File: src/rtl/sobel_window_adr_gen.sv
// 3x3 window address generator: scans centre pixels (X outer, Y inner) and streams
// the nine tap addresses per centre. Define SOBEL_ADRGEN_BORDER_CLAMP_EN for full-image replicate-edge scan.
module sobel_window_adr_gen #(
  parameter int unsigned X_SIZE   = 100,
  parameter int unsigned Y_SIZE   = 100,
  parameter int unsigned BASE_ADR = 0,
  parameter int unsigned ADR_W    = 32
) (
  input  logic                      Clk_i,
  input  logic                      RstN_i,
  input  logic                      Start_i,
  input  logic                      Ready_i,
  output logic                      Valid_o,
  output logic [ADR_W-1:0]          Adr_o,
  output logic [3:0]                Tap_o,
  output logic [$clog2(X_SIZE)-1:0] CenX_o,
  output logic [$clog2(Y_SIZE)-1:0] CenY_o,
  output logic                      Last_o,
  output logic                      Busy_o,
  output logic                      Done_o
);

  localparam int XW = $clog2(X_SIZE);
  localparam int YW = $clog2(Y_SIZE);
  localparam int CW = ADR_W + XW + YW + 2;

`ifdef SOBEL_ADRGEN_BORDER_CLAMP_EN
  localparam logic [XW-1:0] X_FIRST = '0;
  localparam logic [XW-1:0] X_LAST  = XW'(X_SIZE - 1);
  localparam logic [YW-1:0] Y_FIRST = '0;
  localparam logic [YW-1:0] Y_LAST  = YW'(Y_SIZE - 1);
`else
  localparam logic [XW-1:0] X_FIRST = XW'(1);
  localparam logic [XW-1:0] X_LAST  = XW'(X_SIZE - 2);
  localparam logic [YW-1:0] Y_FIRST = YW'(1);
  localparam logic [YW-1:0] Y_LAST  = YW'(Y_SIZE - 2);
`endif

  typedef enum logic [1:0] {IDLE, RUN, DONE} state_e;

  state_e            state_q, state_d;
  logic [XW-1:0]     cx_q, cx_d;
  logic [YW-1:0]     cy_q, cy_d;
  logic [3:0]        tap_q, tap_d;
  logic [ADR_W-1:0]  adr_q, adr_d;
  logic              valid_q, valid_d;
  logic              last_q, last_d;
  logic              busy_q, busy_d;
  logic              done_q, done_d;
  logic              beat;

  function automatic logic signed [1:0] tap_dx(input logic [3:0] tap);
    case (tap)
      4'd0, 4'd1, 4'd2: return 2'sb11;
      4'd3, 4'd4, 4'd5: return 2'sb00;
      default:          return 2'sb01;
    endcase
  endfunction

  function automatic logic signed [1:0] tap_dy(input logic [3:0] tap);
    case (tap)
      4'd0, 4'd3, 4'd6: return 2'sb11;
      4'd1, 4'd4, 4'd7: return 2'sb00;
      default:          return 2'sb01;
    endcase
  endfunction

`ifdef SOBEL_ADRGEN_BORDER_CLAMP_EN
  function automatic logic signed [XW+1:0] clamp_x(input logic signed [XW+1:0] v);
    if (v < 0) return '0;
    if (v > $signed((XW+2)'(X_SIZE - 1))) return (XW+2)'(X_SIZE - 1);
    return v;
  endfunction

  function automatic logic signed [YW+1:0] clamp_y(input logic signed [YW+1:0] v);
    if (v < 0) return '0;
    if (v > $signed((YW+2)'(Y_SIZE - 1))) return (YW+2)'(Y_SIZE - 1);
    return v;
  endfunction
`endif

  // Neighbour coordinates are formed signed so edge centres can step to -1 before clamping.
  function automatic logic [ADR_W-1:0] win_adr(input logic [XW-1:0] cx,
                                                input logic [YW-1:0] cy,
                                                input logic [3:0]    tap);
    logic signed [XW+1:0] nx;
    logic signed [YW+1:0] ny;
    logic [CW-1:0]        sum;
    nx = $signed({2'b00, cx}) + tap_dx(tap);
    ny = $signed({2'b00, cy}) + tap_dy(tap);
`ifdef SOBEL_ADRGEN_BORDER_CLAMP_EN
    nx = clamp_x(nx);
    ny = clamp_y(ny);
`endif
    sum = CW'(BASE_ADR) + CW'($unsigned(nx)) * CW'(Y_SIZE) + CW'($unsigned(ny));
    return sum[ADR_W-1:0];
  endfunction

  assign beat = valid_q & Ready_i;

  always_comb begin
    state_d = state_q;
    cx_d    = cx_q;
    cy_d    = cy_q;
    tap_d   = tap_q;
    adr_d   = adr_q;
    valid_d = valid_q;
    last_d  = last_q;
    busy_d  = busy_q;
    done_d  = 1'b0;
    case (state_q)
      IDLE: begin
        if (Start_i) begin
          state_d = RUN;
          cx_d    = X_FIRST;
          cy_d    = Y_FIRST;
          tap_d   = 4'd0;
          adr_d   = win_adr(X_FIRST, Y_FIRST, 4'd0);
          valid_d = 1'b1;
          busy_d  = 1'b1;
          last_d  = 1'b0;
        end
      end
      RUN: begin
        if (beat) begin
          if (last_q) begin
            state_d = DONE;
            valid_d = 1'b0;
            busy_d  = 1'b0;
            last_d  = 1'b0;
            done_d  = 1'b1;
          end else begin
            if (tap_q == 4'd8) begin
              tap_d = 4'd0;
              if (cy_q == Y_LAST) begin
                cy_d = Y_FIRST;
                cx_d = cx_q + 1'b1;
              end else begin
                cy_d = cy_q + 1'b1;
              end
            end else begin
              tap_d = tap_q + 4'd1;
            end
            adr_d  = win_adr(cx_d, cy_d, tap_d);
            last_d = (tap_d == 4'd8) && (cx_d == X_LAST) && (cy_d == Y_LAST);
          end
        end
      end
      default: state_d = IDLE;
    endcase
  end

  always_ff @(posedge Clk_i or negedge RstN_i) begin
    if (!RstN_i) begin
      state_q <= IDLE;
      cx_q    <= '0;
      cy_q    <= '0;
      tap_q   <= '0;
      adr_q   <= '0;
      valid_q <= 1'b0;
      last_q  <= 1'b0;
      busy_q  <= 1'b0;
      done_q  <= 1'b0;
    end else begin
      state_q <= state_d;
      cx_q    <= cx_d;
      cy_q    <= cy_d;
      tap_q   <= tap_d;
      adr_q   <= adr_d;
      valid_q <= valid_d;
      last_q  <= last_d;
      busy_q  <= busy_d;
      done_q  <= done_d;
    end
  end

  assign Valid_o = valid_q;
  assign Adr_o   = adr_q;
  assign Tap_o   = tap_q;
  assign CenX_o  = cx_q;
  assign CenY_o  = cy_q;
  assign Last_o  = last_q;
  assign Busy_o  = busy_q;
  assign Done_o  = done_q;

endmodule
File: config.mk
export PLATFORM = ihp-sg13g2
export DESIGN_NAME = sobel_window_adr_gen
export DESIGN_NICKNAME = d
export VERILOG_FILES = /design/src/rtl/sobel_window_adr_gen.sv
export SDC_FILE = /design/constraint.sdc
export NUM_CORES = 1
export LEC_CHECK = 0
export BUFFER_PORTS_ARGS = -buffer_cell sg13g2_buf_4
export CORE_ASPECT_RATIO = 1.25
export CORE_MARGIN = 20
export CORE_UTILIZATION = 60
export DETAILED_ROUTE_END_ITERATION = 6
export GPL_ROUTABILITY_DRIVEN = 1
export GPL_TIMING_DRIVEN = 0
export PLACE_DENSITY = 0.82
export SETUP_SLACK_MARGIN = 0.4
export SLEW_MARGIN = 0
export SYNTH_ARGS = -nofsm -noshare
export SYNTH_HDL_FRONTEND = slang
export SYNTH_SLANG_ARGS = --single-unit
export TNS_END_PERCENT = 100
File: constraint.sdc
create_clock -name Clk_i -period 3.5 [get_ports Clk_i]
set_clock_uncertainty 0.2 [all_clocks]
set_input_delay 0.175 -clock Clk_i [delete_from_list [all_inputs] [get_ports Clk_i]]
set_output_delay 0.175 -clock Clk_i [all_outputs]
set_load 0.02 [all_outputs]
==> results.ini, run 1 <==
[status]
run_status=complete, no violations

[die]
die_h_um=166.3
ioPinCount=58
dieArea_sq_um=23450
rows=32
taps=0
core_sq_um=12190
die_w_um=141.0
start_util_pct=62.78

[sta]
rsz0062_at_grt=true
drv_fanout=0
worst_slew_pin_slew_ns=0.3899
post-route-min-period_ns=3.235
fin_crit_sh_pct=92.42
fmax_mhz=309.1
max-slew-margin-rel_pct=84.45
final_hold_viol_count=0
final-setup-viol-count=0
slew_violations=0

[routing]
dr_wl_metal3_mm=8.459
drt_iter0_markers=688
wire_per_inst_um=27.20
postRouteWirelength_mm=22.33
drc=0
wl_metal2_mm=10.04
ant_nets=0
wl_metal4_mm=3.770
vias_per_cell=7.006
num_vias=5752
first_pass_iters=5

[global_routing]
antenna_found_initial=0
grt_pass1_wl_mm=31.45
grtUsageTotal_pct=11.65
grt-ovfl-total=0
grt_pass1_vias=4716
grt_max_degree=9

[critical_path]
worstPathRequired_ns=3.39
crit_family=simple AND/OR/NAND/NOR gates
worstPathCellList=buf_4 > nand3b_1 > or4_1 > buf_4 > o21ai_1 > nand3_1 > buf_4 > buf_16 > mux2_1 > a22oi_1 > xnor2_1 > buf_1 > mux2_1 > nor2_1 > a21oi_2 > xor2_1 > nand4_1 > xnor2_1 > o21ai_1
worst_setup_path_end_kind=flip-flop
max_stage_delay_ns=0.23
cpMostUsedCell=buf_4
cp_max_fo=8
worst-path-buf-inv=5
crit_type=flip-flop to flip-flop
cp-start-kind=flip-flop
slowest_stage=or4_1
critical_path_arrival_ns=3.13

[cells_and_area]
multi_input_area_sq_um=5122
regArea_sq_um=1865
syn_to_final_growth_pct=30.39
final_nets=825
fillers=506
n_antenna_cell=0
layout.cells.non_filler=821
drive_above_1_share_pct=18.64

[power_and_ir_drop]
power_mw=3.051
p_leak_nw=214.5
power_density_nw_per_um2=305.7
vdd_drop_max_v=0.005112

[clock_network]
cts_tree=done
clock-sinks=38
path_clk_slew_ns=0.06
clkLatencyLatePin_ns=0.24
cts_made_buffers=9
root_buffer=buf_4
cts_buffer_depth=2
htreeDepth=3

[logic_synthesis]
syn_inst=612
netlist_area_sq_um=7655
ys_seq_area_share_pct=24.32
avgSynthCellArea_sq_um=12.51
yosysTopAreaCellShare_pct=24.32
synth_cell_types=37
ys_warn_count=1
synth_seq_cells=38
synth.area.top_cells=dfrbpq_1, o21ai_1, xnor2_1
synth_top_area_cell=dfrbpq_1

[place]
gp_congestion=0.4974
dp_cells=704
hpwlAfterDp_mm=15.59
portBuffers=41

[flow_run]
drv_cap=0

[hold_path]
hold_path_class=primary input to flip-flop

[kinds of logic after synthesis]
group,after synthesis,share of synthesized area (%)
multiplexers,8,1.896
XOR/XNOR,57,10.81
flip-flops,38,24.32
AO/OA/AOI/OAI,160,21.23
AND/OR/NAND/NOR,255,31.19
other,1,0.09482
buffers and inverters,93,10.45
[what timing repair did]
item | 4_1_cts | 5_1_grt
endpoints found under the setup margin | 7 | 7
gates resized for setup | 19 | 49
pin swaps | 30 | 62
hold buffers | 1 | 0
setup buffers | 47 | 58
endpoints found under the hold margin | 2 | 0
[flip-flops by register name, summed over array words and instances, names as in the netlist]
register  count
Done_o        1
CenY_o        7
Adr_o        15
Busy_o        1
state_q       2
Tap_o         4
CenX_o        7
Last_o        1
[synthesized netlist by cell type, drive strengths merged]
| master | count |
|---|---|
| dfrbpq | 38 |
| nand3 | 21 |
| nor2 | 53 |
| nor3 | 29 |
| and2 | 11 |
| nand4 | 18 |
| buf | 73 |
| nor2b | 7 |
| or2 | 8 |
| and4 | 2 |
| a221oi | 15 |
| a22oi | 17 |
| and3 | 6 |
| inv | 20 |
| tielo | 1 |
| nand2 | 57 |
| or4 | 6 |
| a21o | 14 |
| a21oi | 44 |
| mux2 | 8 |
| nand2b | 12 |
| nor4 | 16 |
| or3 | 5 |
| xor2 | 14 |
| o21ai | 70 |
| xnor2 | 43 |
| nand3b | 4 |
[layer usage]
metal	up-vias	global-route usage, %	share of wire (%)
Metal1	2565	-	-
Metal5	-	0	0.27
Metal4	19	1.385	17
Metal3	597	15.62	38
Metal2	2571	31.55	45
[layout make-up]
class	instances	area share [%]
clock inverters	2	0.1091
inverters	20	1.091
multi-input cells	480	51.32
clock buffers	9	1.309
tie cells	16	1.163
flip-flops and latches	38	18.69
plain buffers	73	7.435
repair buffers	183	18.89
[where the power goes]
part	internal (mW)	switching (mW)	total [mW]
Sequential	0.703	0.0362	0.740
Clock	0.0961	0.111	0.207
Combinational	0.933	1.17	2.10
[cells in the final DEF (no fill, tap or decap), drive strengths merged]
master       instances
nand2b              12
nand3               21
nand4               18
and3                 6
xnor2               43
nor2b                7
and2                11
xor2                14
tielo               16
dlygate4sd3          1
nand2               57
nor2                53
buf                264
a21oi               44
a221oi              15
o21ai               70
nor3                29
and4                 2
a21o                14
mux2                 8
nand3b               4
or4                  6
a22oi               17
nor4                16
inv                 22
dfrbpq              38
or3                  5
or2                  8
[worst reg2reg max path, delay by kind of cell, from the launching register on]
| kind | cells | stage delay, ns |
|---|---|---|
| flops | 1 | 0.19 |
| compound gates | 4 | 0.50 |
| simple gates | 5 | 0.86 |
| xor+xnor | 3 | 0.45 |
| mux | 2 | 0.31 |
| buf+inv | 5 | 0.58 |
[through the flow]
step | hold slack (ns) | util [%] | instance area [sq um] | TNS, ns | worst slack, ns
floorplan | 0.05342 | - | 7764 | 0 | 0.7229
global placement | 0.06870 | 68.56 | 8359 | 0 | 0.3048
detailed placement | 0.07937 | 70.70 | 8620 | -0.5576 | -0.1698
CTS | 0.006342 | 75.51 | 9206 | 0 | 0.3953
global route | 0.02273 | 81.86 | 9981 | 0 | 0.1116
finish | 0.01546 | 81.86 | 9981 | 0 | 0.2652
[worst paths after layout]
check	end	cells past startpoint	slack, ns	startpoint
worst max-delay path	Adr_o[11]	19	0.27	CenY_o[1]
worst min-delay path	state_q[1]	3	0.02	Ready_i
worst max register to register	Adr_o[11]	19	0.27	CenY_o[1]
worst min register to register	Adr_o[8]	2	0.09	Adr_o[8]
max in group asynchronous	Adr_o[1]	4	2.40	RstN_i
min in group asynchronous	CenX_o[4]	2	0.19	RstN_i
Power figures use the tool's default switching activity.
==> inputs of run 2 (changes only) <==
- CELL_PAD_IN_SITES_DETAIL_PLACEMENT: unset -> 1
- CELL_PAD_IN_SITES_GLOBAL_PLACEMENT: unset -> 1
- CORE_UTILIZATION: 60 -> 46
- PLACE_DENSITY: 0.82 -> 0.83
==> run 2 against run 1 <==
Effect of this change:
- sequential power rose by 0.5%
- power increased by 7.0%
- sequential share of layout area shrank 0.068 points
- critical path depth grew 4
- final cell count down 0.24%
- sequential cell count unchanged
- global-route usage fell by 0.35 points
- first-iteration DRC count down 30%
- largest cell class unchanged
==> results.ini, run 2 (synthesized netlist as in run 1, its figures left out) <==
[clock_network]
cts_tree=done
clkLatencyLatePin_ns=0.18
root_buffer=buf_8
cts_made_buffers=9
cts_buffer_depth=2
path_clk_slew_ns=0.03
clock-sinks=38
htreeDepth=3

[global_routing]
grt_pass1_wl_mm=36.48
grt_pass1_vias=5053
grt-ovfl-total=0
antenna_found_initial=0
grtUsageTotal_pct=11.29
grt_max_degree=9

[sta]
drv_fanout=0
final_hold_viol_count=0
worst_slew_pin_slew_ns=0.3650
tns_ns=0
setup_ws_ns=0.1162
fin_crit_sh_pct=96.68
rsz0062_at_grt=true
fmax_mhz=295.5
max-slew-margin-rel_pct=85.44
post-route-min-period_ns=3.384
slew_violations=0
final-setup-viol-count=0

[die]
die_h_um=184.2
rows=37
core_sq_um=16110
start_util_pct=47.51
die_w_um=155.4
ioPinCount=58
dieArea_sq_um=28620
taps=0

[cells_and_area]
layout_common_cells=buf_1, o21ai_1, buf_4, nand2_1, nor2_1
syn_to_final_growth_pct=30.86
final_nets=823
layout.cells.non_filler=819
n_antenna_cell=0
utilization_pct=62.17
drive_above_1_share_pct=18.80
largest_register_ffs=15
mostFrequentLayoutCell=buf_1

[critical_path]
cpMostUsedCell=a221oi_1
cp-start-kind=flip-flop
worst_setup_path_end_kind=flip-flop
critical_path_arrival_ns=3.22
worstPathCellList=buf_8 > buf_16 > nand2b_2 > buf_2 > or4_1 > a221oi_1 > buf_4 > buf_16 > nand4_1 > a21o_1 > nand3_1 > buf_1 > a221oi_1 > a21oi_2 > a221oi_1 > or2_1 > buf_8 > a221oi_1 > buf_2 > a22oi_1 > buf_1 > o21ai_1 > nand3_1
worstPathRequired_ns=3.34
cp_max_fo=8
r2r_start=CenY_o[4]
r2r_slack_ns=0.12
crit_type=flip-flop to flip-flop
slowest_stage=nand4_1
max_stage_delay_ns=0.20
critPathLaunch=CenY_o[4]

[place]
dp_cells=704
portBuffers=41
gp_congestion=0.5052
hpwlAfterDp_mm=17.96
pre_cts_slack_ns=-0.1662

[status]
run_status=complete, no violations

[power_and_ir_drop]
p_clk_share_pct=10.1
internal-power_mw=1.835
p_seq_share_pct=22.8
combPwrFrac_pct=67.1
vdd_drop_max_v=0.006715
power_density_nw_per_um2=326.1
power_mw=3.266
p_sw_share_pct=43.80
power_switching_mw=1.431
p_leak_nw=341.3

[routing]
num_vias=5725
postRouteWirelength_mm=26.55
vias_per_cell=6.990
drc=0
drt_iter0_markers=481
wire_per_inst_um=32.42
ant_nets=0
first_pass_iters=4

[hold_path]
min_from=state_q[1]
hold_path_class=flip-flop to flip-flop

[flow_run]
drv_cap=0

[run 2: final cells by class]
class	instances	area, sq um
Clock inverter	2	10.89
Inverter	20	108.9
Tie cell	16	116.1
Timing Repair Buffer	181	1853
Clock buffer	9	212.3
Multi-Input combinational cell	480	5113
Fill cell	1209	6095
Buffer	73	738.5
Sequential cell	38	1865
[run 2: metrics by stage]
stage / hold slack, ns / area (sq um)
floorplan: 0.05342 / 7764
global placement: 0.06510 / 8359
detailed placement: 0.07892 / 8620
CTS: 0.08241 / 9460
global route: 0.09940 / 10020
finish: 0.08957 / 10020
[run 2: path summary, 6_finish.rpt]
| path | cells after the start | endpoint |
|---|---|---|
| worst min-delay path | 1 | state_q[0] |
| worst min register to register | 1 | state_q[0] |
| min in group asynchronous | 2 | CenX_o[4] |
| worst max register to register | 23 | Adr_o[10] |
| max in group asynchronous | 4 | Adr_o[6] |
| worst max-delay path | 23 | Adr_o[10] |
[run 2: critical path: cells and delay by family (launching register included)]
kind	cells	cell delay [ns]
compound gates	8	1.09
buf+inv	9	0.91
flops	1	0.19
simple gates	6	0.87
[run 2: metal layers]
metal | wire [um] | GRT usage [%] | up-vias
Metal3 | 10280 | 15.37 | 405
Metal4 | 2554 | 0.9490 | 2
Metal2 | 13690 | 30.87 | 2756
Metal1 | - | - | 2562
Metal5 | 25 | 0 | -
[run 2: what timing repair did]
item,in CTS,in global routing
hold buffers,1,0
setup buffers,61,42
hold endpoints to repair,2,0
endpoints found under the setup margin,7,7
pin swaps,34,46
resized for setup,28,35
[run 2: power groups by stage]
| stage | logic [mW] | registers (mW) | clock network (mW) |
|---|---|---|---|
| 6_report | 2.19 | 0.744 | 0.329 |
| 5_1_grt | 2.36 | 0.751 | 0.347 |
| 4_1_cts | 1.82 | 0.742 | 0.328 |
| 3_5_place_dp | 1.61 | 0.747 | 0 |
| 3_3_place_gp | 1.53 | 0.743 | 0 |
| 2_1_floorplan | 1.12 | 0.784 | 0 |
==> inputs of run 3 (changes only) <==
- CORE_ASPECT_RATIO: 1.25 -> 0.6
==> run 3 against run 2 <==
Effect of this change:
- via count increased by 7.7%
- critical path depth increased by 3
- first-iteration DRC count increased by 58%
- sequential share of layout area decreased by 0.38 points
- utilization increased by 3.0 points
- register-to-register slack improved by 0.04 ns
==> results.ini, run 3 (synthesized netlist as in run 1, its figures left out) <==
[status]
run_status=complete, no violations

[clock_network]
htreeDepth=3
cts_buffer_depth=2
root_buffer=buf_8
clock-sinks=38
clkLatencyLatePin_ns=0.18
cts_tree=done
path_clk_slew_ns=0.03
cts_made_buffers=9

[critical_path]
r2r_start=Tap_o[1]
slowest_stage=o21ai_1
r2r-end=Adr_o[11]
crit_type=flip-flop to flip-flop
cp_max_fo=8
worst_setup_path_end_kind=flip-flop
cpMostUsedCell=buf_1
worstPathRequired_ns=3.35
path_depth=26
cp-start-kind=flip-flop
worst-path-buf-inv=17
r2r_slack_ns=0.16
max_stage_delay_ns=0.21
r2r_cells=26
critical_path_arrival_ns=3.19
crit_family=buffers and inverters

[place]
portBuffers=41
pre_cts_slack_ns=-0.2546
dp_cells=704
gp_congestion=0.4957
hpwlAfterDp_mm=18.39
placed_area_sq_um=8620

[sta]
final-setup-viol-count=0
drv_fanout=0
post-route-min-period_ns=3.344
fin_crit_sh_pct=95.54
max-slew-margin-rel_pct=81.86
worst_slew_pin_slew_ns=0.4547
timing.hold.ws_ns=0.07954
tns_ns=0
rsz0062_at_grt=true
setup_ws_ns=0.1562
final_hold_viol_count=0
slew_violations=0
fmax_mhz=299.1

[hold_path]
min_from=Ready_i
worstHoldPathCells=3
holdPathEnd=Done_o
hold_path_class=primary input to flip-flop

[routing]
vias_per_cell=7.307
wire_per_inst_um=36.53
first_pass_iters=5
ant_nets=0
drc=0
num_vias=6167
drt_iter0_markers=760
postRouteWirelength_mm=30.83

[global_routing]
grtUsageTotal_pct=11.90
grt_pass1_vias=5434
grt_busiest_layer=Metal2
metal3_usage_pct=20.89
antenna_found_initial=0
grt_pass1_wl_mm=38.97
use_metal4_pct=0.2485
grt_use_metal2_pct=26.48
grt_max_degree=9
grt-ovfl-total=0

[die]
rows=25
start_util_pct=48.77
taps=0
core_sq_um=15690
die_h_um=139.9
die_w_um=206.5
dieArea_sq_um=28900
ioPinCount=58

[power_and_ir_drop]
power_switching_mw=1.542
power_mw=3.378
p_leak_nw=294.0
internal-power_mw=1.836
p_clk_share_pct=9.7
combPwrFrac_pct=68.2
p_seq_share_pct=22.1
power_density_nw_per_um2=330.1
p_sw_share_pct=45.65
vdd_drop_max_v=0.01021

[cells_and_area]
largest_register_ffs=15
utilization_pct=65.20
fillers=1199
multi_input_area_sq_um=5098
final_nets=848
regArea_sq_um=1867
mostFrequentLayoutCell=buf_1
layout.cells.non_filler=844
n_antenna_cell=0
layout_common_cells=buf_1, o21ai_1, buf_4, nand2_1, nor2_1
stdcell_area_sq_um=10230
syn_to_final_growth_pct=33.68
drive_above_1_share_pct=19.31

[flow_run]
drv_cap=0

## run 3: timing repair
item                                    4_1_cts  5_1_grt
hold buffers                                  1        0
endpoints found under the setup margin        7        7
setup buffers                                76       52
endpoints found under the hold margin         2        0
resized for setup                            40       32
pin swaps                                    43       39
## run 3: how the worst max path moves through the flow
stage | start | end | slack, ns
after global placement | CenY_o[4] | Adr_o[11] | 0.16
after CTS | CenY_o[4] | Adr_o[13] | 0.40
after detailed placement | CenY_o[4] | Adr_o[11] | -0.25
after floorplan | CenY_o[4] | Adr_o[12] | 0.72
final | Tap_o[1] | Adr_o[11] | 0.16
after global routing | Tap_o[1] | Adr_o[11] | -0.007
## run 3: cell type report
type,count,area share (%)
Clock buffer,9,2.074
Sequential cell,38,18.24
Inverter,20,1.064
Multi-Input combinational cell,480,49.82
Timing Repair Buffer,206,20.14
Tie cell,16,1.135
Buffer,73,7.411
Clock inverter,2,0.1064
## run 3: power by group through the flow
stage,clock [mW],combinational [mW],sequential (mW)
after floorplan,0,1.12,0.784
after global placement,0,1.53,0.745
after detailed placement,0,1.61,0.749
after CTS,0.327,1.83,0.746
after global routing,0.349,2.41,0.752
final,0.328,2.30,0.746
## run 3: metal layers
metal / wire length, um / share of wire (%)
Metal3: 13440 / 44
Metal2: 13210 / 43
Metal5: 679 / 2.2
Metal4: 3503 / 11
## run 3: tightest hold or removal path, cell delays in order
cell	delay [ns]
buf_4	0.06
and4_1	0.11
and2_1	0.08
